### src/rtl/pipe_stage_chain_if.sv
// pipe_stage_chain_if
// Entry/exit handshake bundle for pipe_stage_chain.
//   in_valid/in_ready/in_data/in_rd/in_we       : entry offered to stage 0
//   out_valid/out_ready/out_data/out_rd/out_we  : entry leaving the oldest stage
// master : producer/consumer side (decode feeding in, writeback taking out)
// slave  : the pipeline chain itself
interface pipe_stage_chain_if #(
  parameter int WIDTH = 32,
  parameter int RIDX  = 5
);
  logic             in_valid;
  logic             in_ready;
  logic [WIDTH-1:0] in_data;
  logic [RIDX-1:0]  in_rd;
  logic             in_we;
  logic             out_valid;
  logic             out_ready;
  logic [WIDTH-1:0] out_data;
  logic [RIDX-1:0]  out_rd;
  logic             out_we;

  modport master (
    output in_valid, in_data, in_rd, in_we, out_ready,
    input  in_ready, out_valid, out_data, out_rd, out_we
  );

  modport slave (
    input  in_valid, in_data, in_rd, in_we, out_ready,
    output in_ready, out_valid, out_data, out_rd, out_we
  );
endinterface

### src/rtl/pipe_stage_chain.sv
// pipe_stage_chain
// Elastic DEPTH-stage register chain carrying a WIDTH-bit payload plus a
// destination-register tag and write enable. Stage 0 is youngest, stage
// DEPTH-1 oldest. Supports global stall, partial flush of the youngest
// stages, bubble collapse and two register-forwarding lookups.
// Optional feature: define PIPE_STAGE_PERF_EN to build the saturating
// stall-cycle and killed-entry counters; otherwise both read as 0.
// Ports:
//   clk, rst_n          clock, synchronous active-low reset
//   bus (slave)         entry/exit handshake bundle
//   stall_i             global hold, nothing moves
//   flush_i, flush_cnt  kill the youngest flush_cnt stages (wins over stall)
//   fwd_rs1/2           forwarding query indices
//   fwd_hit1/2, fwd_data1/2  youngest valid in-flight writer matching query
//   perf_stall, perf_flush   performance counters
module pipe_stage_chain #(
  parameter int WIDTH = 32,
  parameter int DEPTH = 4,
  parameter int RIDX  = 5
) (
  input  logic                       clk,
  input  logic                       rst_n,
  pipe_stage_chain_if.slave          bus,
  input  logic                       stall_i,
  input  logic                       flush_i,
  input  logic [$clog2(DEPTH+1)-1:0] flush_cnt,
  input  logic [RIDX-1:0]            fwd_rs1,
  input  logic [RIDX-1:0]            fwd_rs2,
  output logic                       fwd_hit1,
  output logic                       fwd_hit2,
  output logic [WIDTH-1:0]           fwd_data1,
  output logic [WIDTH-1:0]           fwd_data2,
  output logic [31:0]                perf_stall,
  output logic [31:0]                perf_flush
);
  localparam int CW = $clog2(DEPTH+1);

  logic [DEPTH-1:0] v_q;
  logic [DEPTH-1:0] we_q;
  logic [WIDTH-1:0] data_q [DEPTH];
  logic [RIDX-1:0]  rd_q   [DEPTH];

  logic [DEPTH-1:0] acc;
  logic [DEPTH-1:0] kill;
  logic             move_en;
  logic             in_ready_int;
  logic             in_fire;

  // A stage can load when it, or anything older, has room or the oldest
  // entry leaves: acc[k] = !v[k] | acc[k+1], flattened to avoid a
  // combinational chain through one vector.
  for (genvar k = 0; k < DEPTH; k++) begin : g_stage
    assign acc[k]  = bus.out_ready | ~(&v_q[DEPTH-1:k]);
    assign kill[k] = (CW'(k) < flush_cnt);
  end

  assign move_en      = ~stall_i & ~flush_i;
  assign in_ready_int = rst_n & acc[0] & move_en;
  assign in_fire      = bus.in_valid & in_ready_int;

  assign bus.in_ready  = in_ready_int;
  assign bus.out_valid = rst_n & v_q[DEPTH-1] & move_en;
  assign bus.out_data  = data_q[DEPTH-1];
  assign bus.out_rd    = rd_q[DEPTH-1];
  assign bus.out_we    = we_q[DEPTH-1];

  always_ff @(posedge clk) begin
    if (!rst_n) begin
      v_q  <= '0;
      we_q <= '0;
      for (int k = 0; k < DEPTH; k++) begin
        data_q[k] <= '0;
        rd_q[k]   <= '0;
      end
    end else if (flush_i) begin
      v_q <= v_q & ~kill;
    end else if (!stall_i) begin
      if (acc[0]) begin
        v_q[0] <= in_fire;
        if (in_fire) begin
          data_q[0] <= bus.in_data;
          rd_q[0]   <= bus.in_rd;
          we_q[0]   <= bus.in_we;
        end
      end
      for (int k = 1; k < DEPTH; k++) begin
        if (acc[k]) begin
          v_q[k] <= v_q[k-1];
          // Payload only follows a real entry; a bubble keeps stale data.
          if (v_q[k-1]) begin
            data_q[k] <= data_q[k-1];
            rd_q[k]   <= rd_q[k-1];
            we_q[k]   <= we_q[k-1];
          end
        end
      end
    end
  end

  // Scan oldest to youngest so the youngest match is the one that sticks.
  always_comb begin
    fwd_hit1  = 1'b0;
    fwd_hit2  = 1'b0;
    fwd_data1 = '0;
    fwd_data2 = '0;
    for (int k = DEPTH-1; k >= 0; k--) begin
      if (v_q[k] && we_q[k] && rd_q[k] == fwd_rs1 && fwd_rs1 != '0) begin
        fwd_hit1  = 1'b1;
        fwd_data1 = data_q[k];
      end
      if (v_q[k] && we_q[k] && rd_q[k] == fwd_rs2 && fwd_rs2 != '0) begin
        fwd_hit2  = 1'b1;
        fwd_data2 = data_q[k];
      end
    end
  end

`ifdef PIPE_STAGE_PERF_EN
  logic [31:0]   perf_stall_q;
  logic [31:0]   perf_flush_q;
  logic [CW-1:0] kill_cnt;
  logic [32:0]   flush_sum;

  always_comb begin
    kill_cnt = '0;
    for (int k = 0; k < DEPTH; k++) begin
      if (v_q[k] & kill[k]) kill_cnt = kill_cnt + CW'(1);
    end
  end

  assign flush_sum = {1'b0, perf_flush_q} + 33'(kill_cnt);

  always_ff @(posedge clk) begin
    if (!rst_n) begin
      perf_stall_q <= '0;
      perf_flush_q <= '0;
    end else if (flush_i) begin
      perf_flush_q <= flush_sum[32] ? '1 : flush_sum[31:0];
    end else if (stall_i && perf_stall_q != '1) begin
      perf_stall_q <= perf_stall_q + 32'd1;
    end
  end

  assign perf_stall = perf_stall_q;
  assign perf_flush = perf_flush_q;
`else
  assign perf_stall = '0;
  assign perf_flush = '0;
`endif

endmodule
### src/flat_wrapper.sv
// flat-port wrapper written by rule: the top's interface ports become plain ports
module pipe_stage_chain_flat 
#(
  parameter int WIDTH = 32,
  parameter int DEPTH = 4,
  parameter int RIDX  = 5
)
  (clk, rst_n, stall_i, flush_i, flush_cnt, fwd_rs1, fwd_rs2, fwd_hit1, fwd_hit2, fwd_data1, fwd_data2, perf_stall, perf_flush, bus_in_valid, bus_in_data, bus_in_rd, bus_in_we, bus_out_ready, bus_in_ready, bus_out_valid, bus_out_data, bus_out_rd, bus_out_we);
  pipe_stage_chain_if #(.WIDTH(WIDTH), .RIDX(RIDX)) bus_i ();
  input  logic clk;
  input  logic rst_n;
  input  logic stall_i;
  input  logic flush_i;
  input  logic [$clog2(DEPTH+1)-1:0] flush_cnt;
  input  logic [RIDX-1:0] fwd_rs1;
  input  logic [RIDX-1:0] fwd_rs2;
  output logic fwd_hit1;
  output logic fwd_hit2;
  output logic [WIDTH-1:0] fwd_data1;
  output logic [WIDTH-1:0] fwd_data2;
  output logic [31:0] perf_stall;
  output logic [31:0] perf_flush;
  input wire logic [$bits(bus_i.in_valid)-1:0] bus_in_valid;
  input wire logic [$bits(bus_i.in_data)-1:0] bus_in_data;
  input wire logic [$bits(bus_i.in_rd)-1:0] bus_in_rd;
  input wire logic [$bits(bus_i.in_we)-1:0] bus_in_we;
  input wire logic [$bits(bus_i.out_ready)-1:0] bus_out_ready;
  output wire logic [$bits(bus_i.in_ready)-1:0] bus_in_ready;
  output wire logic [$bits(bus_i.out_valid)-1:0] bus_out_valid;
  output wire logic [$bits(bus_i.out_data)-1:0] bus_out_data;
  output wire logic [$bits(bus_i.out_rd)-1:0] bus_out_rd;
  output wire logic [$bits(bus_i.out_we)-1:0] bus_out_we;
  assign bus_i.in_valid = bus_in_valid;
  assign bus_i.in_data = bus_in_data;
  assign bus_i.in_rd = bus_in_rd;
  assign bus_i.in_we = bus_in_we;
  assign bus_i.out_ready = bus_out_ready;
  assign bus_in_ready = bus_i.in_ready;
  assign bus_out_valid = bus_i.out_valid;
  assign bus_out_data = bus_i.out_data;
  assign bus_out_rd = bus_i.out_rd;
  assign bus_out_we = bus_i.out_we;
  pipe_stage_chain #(.WIDTH(WIDTH), .DEPTH(DEPTH), .RIDX(RIDX)) u_core (.clk(clk), .rst_n(rst_n), .bus(bus_i), .stall_i(stall_i), .flush_i(flush_i), .flush_cnt(flush_cnt), .fwd_rs1(fwd_rs1), .fwd_rs2(fwd_rs2), .fwd_hit1(fwd_hit1), .fwd_hit2(fwd_hit2), .fwd_data1(fwd_data1), .fwd_data2(fwd_data2), .perf_stall(perf_stall), .perf_flush(perf_flush));
endmodule
### config.mk
export PLATFORM = ihp-sg13g2
export DESIGN_NAME = pipe_stage_chain_flat
export DESIGN_NICKNAME = d
export VERILOG_FILES = /design/src/rtl/pipe_stage_chain_if.sv /design/src/rtl/pipe_stage_chain.sv /design/src/flat_wrapper.sv
export SDC_FILE = /design/constraint.sdc
export NUM_CORES = 1
export LEC_CHECK = 0
export BUFFER_PORTS_ARGS = -buffer_cell sg13g2_buf_2
export CAP_MARGIN = 20
export CORE_AREA = 25 25 204 207
export CTS_BUF_LIST = sg13g2_buf_4 sg13g2_buf_8
export CTS_CLUSTER_SIZE = 4
export DETAILED_ROUTE_END_ITERATION = 6
export DIE_AREA = 0 0 229 232
export PLACE_DENSITY = 0.93
export SLEW_MARGIN = 0
export SYNTH_ARGS = -nofsm -noshare
export SYNTH_HDL_FRONTEND = slang
export SYNTH_SLANG_ARGS = --single-unit
### constraint.sdc
create_clock -name clk -period 2.4 [get_ports clk]
set_clock_uncertainty 0.2 [all_clocks]
set_input_delay 0.48 -clock clk [delete_from_list [all_inputs] [get_ports clk]]
set_output_delay 0.48 -clock clk [all_outputs]
set_load 0.1 [all_outputs]
==> results of run 1 <==
-- per-stage QoR --
stage	hold slack [ns]	utilization, %
after CTS	0.120	85.8
after detailed placement	0.112	78.1
after floorplan	0.0875	-
after global placement	0.101	78.1
after global routing	0.119	88.0
final	0.136	88.0
-- cell type report --
type	instances	share of cell area, %
clock buffers	49	4.14
clock inverters	4	0.0780
inverters	122	2.39
multi-input cells	736	28.9
flip-flops and latches	156	27.5
tie cells	220	5.72
repair buffers	498	31.3
-- flip-flops by register name, summed over array words and instances, names as in the netlist --
signal and flops:
u_core.rd_q 20, u_core.we_q 4, u_core.v_q 4, u_core.data_q 128
-- worst register-to-register path, stage by stage (launching register included) --
cell      delay [ns]
dfrbpq_1        0.24
nor2b_2         0.21
nor3_1          0.09
nor2_1          0.43
buf_1           0.34
buf_1           0.26
a22oi_1         0.20
inv_1           0.11
-- where the power goes --
part	total [mW]	switching, mW	internal (mW)
logic	0.571	0.431	0.140
clock network	2.46	0.956	1.50
registers	3.57	0.0228	3.55
total	6.60	1.41	5.19
-- synthesized netlist by cell type --
master / instances / area (um^2)
nand2_1: 82 / 595
tielo: 1 / 7.26
or4_1: 1 / 14.5
nor2b_2: 1 / 12.7
and2_1: 98 / 889
mux2_1: 34 / 617
tiehi: 1 / 7.26
nand4_1: 8 / 87.1
nand2_2: 1 / 10.9
o21ai_1: 165 / 1500
xnor2_1: 14 / 203
buf_2: 60 / 544
inv_1: 122 / 664
or4_2: 1 / 16.3
and3_1: 2 / 25.4
nor2b_1: 2 / 18.1
nor4_1: 2 / 21.8
a21oi_1: 13 / 118
nor3_1: 5 / 45.4
buf_4: 13 / 189
or2_1: 5 / 45.4
buf_1: 141 / 1020
dfrbpq_1: 156 / 7640
nor2_2: 5 / 54.4
xor2_1: 22 / 319
nor2_1: 7 / 50.8
and4_1: 65 / 943
nand3_1: 49 / 445
a21o_1: 1 / 12.7
a221oi_1: 68 / 987
nor4_2: 5 / 109
buf_8: 11 / 259
a22oi_1: 79 / 857
or3_1: 1 / 12.7
-- worst paths after layout --
path / start / endpoint / slack [ns]
max: u_core.rd_q[0][11]$_SDFFCE_PN0P_ / fwd_data1[19] / -0.39
min: bus_in_data[7] / u_core.data_q[0][7]$_SDFFCE_PN0P_ / 0.14
max reg2reg: u_core.v_q[3]$_SDFFE_PN0P_ / u_core.data_q[0][100]$_SDFFCE_PN0P_ / 0.18
min reg2reg: u_core.rd_q[0][2]$_SDFFCE_PN0P_ / u_core.rd_q[0][2]$_SDFFCE_PN0P_ / 0.14
-- kinds of logic after synthesis --
family                 after synthesis  share of synthesized area, %
XOR/XNOR                            36                          2.85
buffers and inverters              347                          14.6
other                                2                        0.0791
multiplexers                        34                          3.36
AND/OR/NAND/NOR                    340                          18.5
flip-flops                         156                          41.7
AO/OA/AOI/OAI                      326                          18.9
-- metal layers --
metal	up-vias	share of wire [%]
Metal1	5247	-
Metal2	6468	37
Metal3	2337	37
Metal4	293	25
Metal5	-	1.9
-- repair_timing --
action | CTS | global route
setup buffers | 44 | 23
hold buffers | 0 | 0
resized for setup | 114 | 61
pin swaps | 83 | 85
setup endpoints to repair | 66 | 66
==> impl_metrics.py, run 1 <==
metrics = {
    "run_status": {
        "status": "finished with violations",
        "violations": "fanout limit, setup timing",
    },
    "routing": {
        "avgViaCountPerCell": 8.04,
        "drc": 0,
        "num_vias": 14300,
        "wl_per_cell_um": 48.1,
        "wl_metal4_mm": 21.4,
        "wl_metal3_mm": 31.4,
        "first_pass_iters": 5,
        "ant_nets": 0,
        "drt_iter0_markers": 2519,
        "wl_metal2_mm": 31.5,
        "drt-total-wl_mm": 85.9,
    },
    "setup_path": {
        "cp.required_ns": 1.72,
        "critPathKind": "flop to output pin",
        "arrival_ns": 2.11,
        "slowest_stage": "dfrbpq_2",
        "crit_path_start_kind": "flop",
        "cp_cell_sequence": "or2_1 -> a221oi_1 -> nand4_1 -> buf_8 -> buf_16 -> buf_8 -> a221oi_1 -> o21ai_1 -> buf_2 -> buf_16",
        "max_stage_delay_ns": 0.23,
        "worstPathMaxFanout": 6,
        "cp.depth": 10,
        "path_delay_family": "compound AO/OA/AOI/OAI gates",
        "cp_num_buf_inv": 5,
        "end_kind": "output pin",
        "reg2reg_depth": 7,
    },
    "logic_synthesis": {
        "ys_warn_count": 1,
        "synthesis.area_um2": 18300,
        "synth-seq-cells": 156,
        "synthCells": 1241,
        "yosysSeqAreaShare_pct": 41.7,
        "syn_area_per_cell_um2": 14.8,
        "synth_cell_types": 34,
    },
    "grt": {
        "grt.total_usage_pct": 18.4,
        "metal2_usage_pct": 43.0,
        "use_metal4_pct": 7.93,
        "grt_pass1_vias": 12700,
        "grt_overflow": 0,
        "use_metal3_pct": 25.1,
        "antenna_found_initial": 0,
        "grt_max_degree": 17,
        "grt_pass1_wl_mm": 107,
        "top_usage_layer": "Metal2",
    },
    "timing": {
        "hold_viol": 0,
        "slew_headroom_pct": 78.2,
        "setup_tns_ns": -15.66,
        "fin_crit_sh_pct": 116,
        "finalCriticalPeriod_ns": 2.79,
        "fanout_violations": 1,
        "setup_violations": 66,
        "tightestPinTransition_ns": 0.547,
        "fmax_mhz": 358,
        "slew_viol_final": 0,
        "layout_setup_ws_ns": -0.390,
        "rsz0062_at_grt": "true",
    },
    "floorplan": {
        "start_util_pct": 57.8,
        "die_y_um": 232,
        "tapCellCount": 0,
        "rows": 47,
        "dieWidth_um": 229,
        "ioPinCount": 227,
        "dieArea_um2": 53100,
        "coreArea_um2": 31700,
    },
    "final_layout": {
        "n_antenna_cell": 0,
        "final_cell_mix": "187 x buf_2, 165 x o21ai_1, 156 x tiehi",
        "fill_cells": 737,
        "mostFrequentLayoutCell": "buf_2",
        "nNetsFinal": 1840,
        "multi_input_area_um2": 8070,
        "finalInstanceArea_um2": 27900,
        "seqCellArea_um2": 7660,
        "final_cells": 1785,
        "syn2layout_area_growth_pct": 52.1,
        "drive_gt1_share_pct": 26.2,
    },
    "power": {
        "vdd_drop_max_v": 0.00795,
        "cellLeakagePower_nw": 627,
        "total_power_mw": 6.60,
        "pwr_density_cell_nw_per_um2": 236,
    },
    "clock_tree": {
        "cts_num_sinks": 156,
        "cts_buffers": 49,
        "root_buffer": "buf_8",
        "cts_tree": "built",
        "cts_max_level": 5,
        "path_clk_slew_ns": 0.03,
        "insertion_delay_ns": 0.32,
        "ctsLongestPathBuffers": 3,
    },
    "hold_path": {
        "holdPathStages": 3,
        "holdCritPathClass": "primary input to flop",
    },
    "placement": {
        "place_inst": 1668,
        "port_buffers": 162,
        "gp_congestion": 0.557,
        "dp_hpwl_mm": 45.2,
        "dpl_cell_area_um2": 24800,
        "dp_slack_ns": -0.212,
    },
    "job": {
        "maxCapViolCount": 0,
    },
}
No activity file was read; power rests on OpenSTA's default activity.
==> inputs of run 2 (changes only) <==
--- a/config.mk
+++ b/config.mk
@@ -9,10 +9,12 @@
 export CAP_MARGIN = 20
 export CORE_AREA = 25 25 204 207
 export CTS_BUF_LIST = sg13g2_buf_4 sg13g2_buf_8
+export CTS_CLUSTER_DIAMETER = 120
 export CTS_CLUSTER_SIZE = 4
 export DETAILED_ROUTE_END_ITERATION = 6
 export DIE_AREA = 0 0 229 232
 export PLACE_DENSITY = 0.93
+export REMOVE_ABC_BUFFERS = 1
 export SLEW_MARGIN = 0
 export SYNTH_ARGS = -nofsm -noshare
 export SYNTH_HDL_FRONTEND = slang
==> run 2 against run 1 <==
Effect of this change: wire length is 4.8% lower; die area stayed put; critical endpoint is now fwd_data2[4]; largest power group unchanged; the run still ends with fanout limit, setup timing unresolved; utilization down 0.12 points.
==> impl_metrics.py, run 2 (same netlist as run 1, synthesis figures left out) <==
metrics = {
    "run_status": {
        "status": "finished with violations",
        "violations": "fanout limit, setup timing",
    },
    "setup_path": {
        "worstPathMaxFanout": 6,
        "slowest_stage": "a221oi_1",
        "cp.required_ns": 1.72,
        "crit_path_start_kind": "primary input",
        "end_kind": "output pin",
        "arrival_ns": 2.08,
        "timing.rr.end": "u_core.data_q[0][83]$_SDFFCE_PN0P_",
        "cp_cell_sequence": "buf_16 -> buf_1 -> xnor2_1 -> buf_1 -> nand4_1 -> buf_4 -> buf_16 -> buf_16 -> a221oi_1 -> o21ai_1 -> buf_2 -> buf_16",
        "critPathKind": "primary input to output pin",
        "critPathLaunch": "fwd_rs2[0]",
        "rr_startpoint": "u_core.v_q[3]$_SDFFE_PN0P_",
        "reg2reg_depth": 6,
        "endpoint": "fwd_data2[4]",
        "rrSetupSlack_ns": 0.51,
        "max_stage_delay_ns": 0.22,
        "path_common_cell": "buf_16",
    },
    "routing": {
        "avgViaCountPerCell": 7.79,
        "drc": 0,
        "drt_iter0_markers": 2238,
        "drt-total-wl_mm": 81.8,
        "top_layer_used": "Metal5",
        "wl_metal3_mm": 29.1,
        "num_vias": 14000,
        "wl_metal2_mm": 31.5,
        "wl_metal4_mm": 19.9,
        "ant_nets": 0,
        "first_pass_iters": 5,
        "wl_per_cell_um": 45.6,
    },
    "final_layout": {
        "syn2layout_area_growth_pct": 51.9,
        "fill_cells": 730,
        "regMostFlops": "u_core.data_q",
        "largest_reg_flops": 128,
        "top_regs": "u_core.data_q x128, u_core.rd_q x20",
        "finalInstanceArea_um2": 27900,
        "mostFrequentLayoutCell": "buf_2",
        "final_cell_mix": "169 x buf_2, 165 x o21ai_1, 156 x tiehi",
        "n_antenna_cell": 0,
        "drive_gt1_share_pct": 25.1,
        "nNetsFinal": 1849,
    },
    "grt": {
        "grt_max_degree": 17,
        "grt_overflow": 0,
        "grt.total_usage_pct": 17.9,
        "antenna_found_initial": 0,
        "grt_pass1_vias": 12400,
        "grt_pass1_wl_mm": 105,
    },
    "timing": {
        "finalCriticalPeriod_ns": 2.76,
        "fin_crit_sh_pct": 115,
        "slew_viol_final": 0,
        "slew_headroom_pct": 79.8,
        "setup_violations": 66,
        "layout_setup_ws_ns": -0.362,
        "fanout_violations": 1,
        "tightestPinTransition_ns": 0.506,
        "rsz0062_at_grt": "true",
        "fmax_mhz": 362,
        "hold_viol": 0,
    },
    "floorplan": {
        "rows": 47,
        "die_y_um": 232,
        "dieWidth_um": 229,
        "ioPinCount": 227,
        "tapCellCount": 0,
        "start_util_pct": 57.8,
        "coreArea_um2": 31700,
        "dieArea_um2": 53100,
    },
    "clock_tree": {
        "ctsLongestPathBuffers": 3,
        "cts_tree": "built",
        "cts_num_sinks": 156,
        "hold_buffers": 0,
        "cts_max_level": 5,
        "insertion_delay_ns": 0.32,
        "root_buffer": "buf_8",
        "cts_buffers": 49,
        "path_clk_slew_ns": 0.03,
    },
    "hold_path": {
        "holdCritPathClass": "flop to flop",
    },
    "power": {
        "cellLeakagePower_nw": 625,
        "vdd_drop_max_v": 0.00302,
        "pwr_density_cell_nw_per_um2": 237,
    },
    "job": {
        "maxCapViolCount": 0,
    },
    "placement": {
        "dpl_cell_area_um2": 24900,
        "port_buffers": 162,
        "gp_congestion": 0.574,
        "dp_hpwl_mm": 44.3,
        "dp_slack_ns": -0.223,
    },
}
-- run 2: timing repair --
item,4_1_cts,5_1_grt
resized for setup,104,49
setup endpoints to repair,66,66
setup buffers,42,30
pin swaps,148,72
-- run 2: layer usage --
| metal | global-route usage [%] | vias to the layer above |
|---|---|---|
| Metal4 | 7.45 | 229 |
| Metal2 | 44.0 | 6313 |
| Metal1 | - | 5272 |
| Metal5 | 0.0265 | - |
| Metal3 | 23.0 | 2168 |
-- run 2: how the worst min path moves through the flow --
stage,depth (start not counted),slack (ns),to,from
after detailed placement,2,0.11,u_core.data_q[0][11]$_SDFFCE_PN0P_,u_core.data_q[0][11]$_SDFFCE_PN0P_
after global placement,2,0.10,u_core.data_q[0][11]$_SDFFCE_PN0P_,u_core.data_q[0][11]$_SDFFCE_PN0P_
after CTS,2,0.12,u_core.data_q[0][11]$_SDFFCE_PN0P_,u_core.data_q[0][11]$_SDFFCE_PN0P_
after floorplan,2,0.09,u_core.data_q[0][29]$_SDFFCE_PN0P_,u_core.data_q[0][29]$_SDFFCE_PN0P_
after global routing,3,0.13,u_core.rd_q[0][4]$_SDFFCE_PN0P_,bus_in_rd[4]
final,2,0.13,u_core.data_q[0][11]$_SDFFCE_PN0P_,u_core.data_q[0][11]$_SDFFCE_PN0P_
-- run 2: critical path, delay by kind of cell --
kind | cells | cell delay, ns
buffers and inverters | 8 | 0.83
AO/OA/AOI/OAI | 2 | 0.37
AND/OR/NAND/NOR | 1 | 0.21
XOR/XNOR | 1 | 0.16
-- run 2: metrics by stage --
stage	total power, mW	std cells	util (%)	hold slack [ns]	TNS (ns)
finish	6.60	1794	87.9	0.126	-14.78
global route	6.68	1794	87.9	0.126	-16.97
CTS	6.38	1766	85.9	0.116	-5.53
detailed placement	4.03	1673	78.6	0.109	-7.82
global placement	4.01	1673	78.6	0.103	-4.61
floorplan	3.88	1234	-	0.0856	-94.64
-- run 2: where the power goes --
group          total [mW]  switching [mW]  internal, mW
Clock                2.48           0.974          1.50
Sequential           3.57          0.0199          3.55
Combinational       0.553           0.421         0.131
-- run 2: final cells by class --
type	count	area (um^2)	area share [%]
repair buffers	507	8690	31.2
inverters	122	668	2.40
clock inverters	4	21.8	0.0781
multi-input cells	736	8080	29.0
clock buffers	49	1160	4.15
flip-flops and latches	156	7660	27.5
tie cells	220	1600	5.73
==> inputs of run 3 (changes only) <==
--- a/config.mk
+++ b/config.mk
@@ -5,6 +5,7 @@
 export SDC_FILE = /design/constraint.sdc
 export NUM_CORES = 1
 export LEC_CHECK = 0
+export ABC_AREA = 1
 export BUFFER_PORTS_ARGS = -buffer_cell sg13g2_buf_2
 export CAP_MARGIN = 20
 export CORE_AREA = 25 25 204 207
@@ -13,7 +14,7 @@
 export CTS_CLUSTER_SIZE = 4
 export DETAILED_ROUTE_END_ITERATION = 6
 export DIE_AREA = 0 0 229 232
-export PLACE_DENSITY = 0.93
+export PLACE_DENSITY = 0.92
 export REMOVE_ABC_BUFFERS = 1
 export SLEW_MARGIN = 0
 export SYNTH_ARGS = -nofsm -noshare
==> run 3 against run 2 <==
Effect of this change: the run still ends with fanout limit, setup timing unresolved; combinational power shrank 25%; register-to-register slack got worse by 0.14 ns; non-clock buffer count fell by 182; critical path type unchanged; clock power decreased by 6%; sequential power about the same; die area unchanged; clock-buffer cell count is the same; cell count increased by 4.3%; flip-flop and latch count stayed put; via count is 20% lower.
==> impl_metrics.py, run 3 <==
metrics = {
    "logic_synthesis": {
        "yosysSeqAreaShare_pct": 42.0,
        "ys_warn_count": 1,
        "synth_compound_gate_area_share_pct": 11.8,
        "synth-seq-cells": 156,
        "synthTopCellsByArea": "dfrbpq_1 42%, nand2_1 16%, o21ai_1 8.0%",
        "muxShareOfSynthArea_pct": 0,
        "synth_comb_area_leader": "simple AND/OR/NAND/NOR gates",
        "yosys.area_share.simple_pct": 30.4,
        "synth_cell_types": 27,
        "synth_common_cells": "393 x nand2_1, 162 x nor2_1, 160 x o21ai_1",
        "synthCells": 1470,
        "synth_top_cell_area_share_pct": 42.0,
        "synthesis.area_um2": 18200,
        "synthXorXnorAreaFrac_pct": 1.67,
        "yosys.area.top_type": "dfrbpq_1",
        "syn_area_per_cell_um2": 12.4,
        "synth_ff_type": "dfrbpq_1",
        "synth_most_common_cell": "nand2_1",
    },
    "final_layout": {
        "final_cells": 1871,
        "finalInstanceArea_um2": 25600,
        "final_cell_mix": "333 x nand2_1, 160 x o21ai_1, 156 x tiehi",
        "mostFrequentLayoutCell": "nand2_1",
        "syn2layout_area_growth_pct": 40.7,
        "n_antenna_cell": 0,
        "largest_reg_flops": 128,
        "regMostFlops": "u_core.data_q",
        "nNetsFinal": 1926,
        "top_regs": "u_core.data_q x128, u_core.rd_q x20",
        "drive_gt1_share_pct": 23.7,
    },
    "power": {
        "vdd_drop_max_v": 0.00730,
        "pwr_density_cell_nw_per_um2": 247,
        "cellLeakagePower_nw": 667,
    },
    "timing": {
        "tightestPinTransition_ns": 0.383,
        "fanout_violations": 1,
        "layout_setup_ws_ns": -0.0290,
        "setup_violations": 1,
        "fin_crit_sh_pct": 101,
        "hold_viol": 0,
        "setup_tns_ns": -0.0290,
        "slew_viol_final": 0,
        "rsz0062_at_grt": "true",
        "finalCriticalPeriod_ns": 2.43,
        "slew_headroom_pct": 84.7,
        "fmax_mhz": 412,
    },
    "floorplan": {
        "ioPinCount": 227,
        "start_util_pct": 57.4,
        "tapCellCount": 0,
        "dieWidth_um": 229,
        "die_y_um": 232,
        "dieArea_um2": 53100,
        "coreArea_um2": 31700,
        "rows": 47,
    },
    "setup_path": {
        "critPathKind": "primary input to output pin",
        "cp.required_ns": 1.72,
        "end_kind": "output pin",
        "max_stage_delay_ns": 0.13,
        "slowest_stage": "xnor2_1",
        "arrival_ns": 1.75,
        "cp_cell_sequence": "buf_2 -> xnor2_1 -> nand3_1 -> nor2_2 -> nand2_2 -> buf_8 -> buf_8 -> buf_4 -> nor2_1 -> nor2_1 -> nand2_1 -> nand2_2 -> buf_16",
        "worstPathMaxFanout": 8,
        "crit_path_start_kind": "primary input",
    },
    "placement": {
        "dp_hpwl_mm": 39.4,
        "dp_slack_ns": -0.168,
        "place_inst": 1821,
        "gp_congestion": 0.579,
        "port_buffers": 162,
        "dpl_cell_area_um2": 23700,
    },
    "clock_tree": {
        "root_buffer": "buf_8",
        "ctsLongestPathBuffers": 3,
        "insertion_delay_ns": 0.31,
        "cts_tree": "built",
        "cts_max_level": 5,
        "path_clk_slew_ns": 0.03,
        "cts_buffers": 49,
        "cts_num_sinks": 156,
    },
    "routing": {
        "num_vias": 11200,
        "wl_per_cell_um": 28.9,
        "drt-total-wl_mm": 54.1,
        "ant_nets": 0,
        "avgViaCountPerCell": 5.98,
        "drt_iter0_markers": 1222,
        "drc": 0,
        "first_pass_iters": 5,
    },
    "grt": {
        "grt_pass1_wl_mm": 77.1,
        "grt_max_degree": 17,
        "antenna_found_initial": 0,
        "grt_overflow": 0,
        "grt_pass1_vias": 10400,
        "grt.total_usage_pct": 12.7,
    },
    "run_status": {
        "violations": "fanout limit, setup timing",
        "status": "finished with violations",
    },
    "hold_path": {
        "holdCritPathClass": "flop to flop",
    },
    "job": {
        "maxCapViolCount": 0,
    },
}
## run 3: cell count changes after synthesis, moves of 34 or more
cell	before	now
a21oi_1	13	72
a221oi_1	68	0
a22oi_1	79	3
and2_1	98	1
and4_1	65	0
mux2_1	34	0
nand2_1	82	393
nand3_1	49	111
nor2_1	7	162
nor2b_1	2	37
## run 3: critical path: cells and delay by family
family / cells / cell delay [ns]
AND/OR/NAND/NOR: 7 / 0.61
XOR/XNOR: 1 / 0.13
buffers and inverters: 5 / 0.52
## run 3: final cells by class
class                      instances  area [um^2]
clock buffer                      49         1160
clock inverter                     4         21.8
fill                            1150         6100
inverter                         141          797
multi-input combinational        976         8450
sequential                       156         7670
tie                              220         1600
timing repair buffer             325         5930
## run 3: per-stage QoR
step / hold slack, ns / utilization, % / total power [mW]
2_1_floorplan: 0.0746 / - / 3.87
3_5_place_dp: 0.0942 / 74.8 / 3.97
4_1_cts: 0.102 / 79.3 / 6.27
5_1_grt: 0.103 / 80.8 / 6.46
3_3_place_gp: 0.0850 / 74.7 / 3.96
6_report: 0.102 / 80.8 / 6.32
## run 3: path summary, 6_finish.rpt
path / endpoint / start / depth (start not counted) / slack (ns)
setup / recovery: fwd_data2[24] / fwd_rs2[3] / 13 / -0.03
hold / removal: u_core.data_q[0][125]$_SDFFCE_PN0P_ / u_core.data_q[0][93]$_SDFFCE_PN0P_ / 2 / 0.10
setup reg to reg: u_core.data_q[0][55]$_SDFFCE_PN0P_ / u_core.v_q[3]$_SDFFE_PN0P_ / 9 / 0.37
hold reg to reg: u_core.data_q[0][125]$_SDFFCE_PN0P_ / u_core.data_q[0][93]$_SDFFCE_PN0P_ / 2 / 0.10
## run 3: kinds of logic (layout without fill, tap and decap cells)
logic type             after synthesis  count (layout)
flip-flops                         156             156
AO/OA/AOI/OAI                      236             236
buffers and inverters              336             519
other                                2             220
XOR/XNOR                            21              21
AND/OR/NAND/NOR                    719             719
## run 3: repair_timing
item                                    in CTS  in global routing
endpoints found under the setup margin      63                 65
hold buffers                                 0                  0
pin swaps                                    5                 26
setup buffers                                2                  9
gates resized for setup                     64                121
## run 3: report_power, final
group / switching, mW / internal [mW] / total [mW]
registers: 0.0142 / 3.55 / 3.57
logic: 0.346 / 0.0684 / 0.415
clock network: 0.843 / 1.50 / 2.34
## run 3: routing by layer
layer,routed length (um),GRT usage (%),up-vias
Metal3,21100,18.0,936
Metal5,154,0,-
Metal2,26600,33.1,5014
Metal1,-,-,5210
Metal4,6190,1.06,30
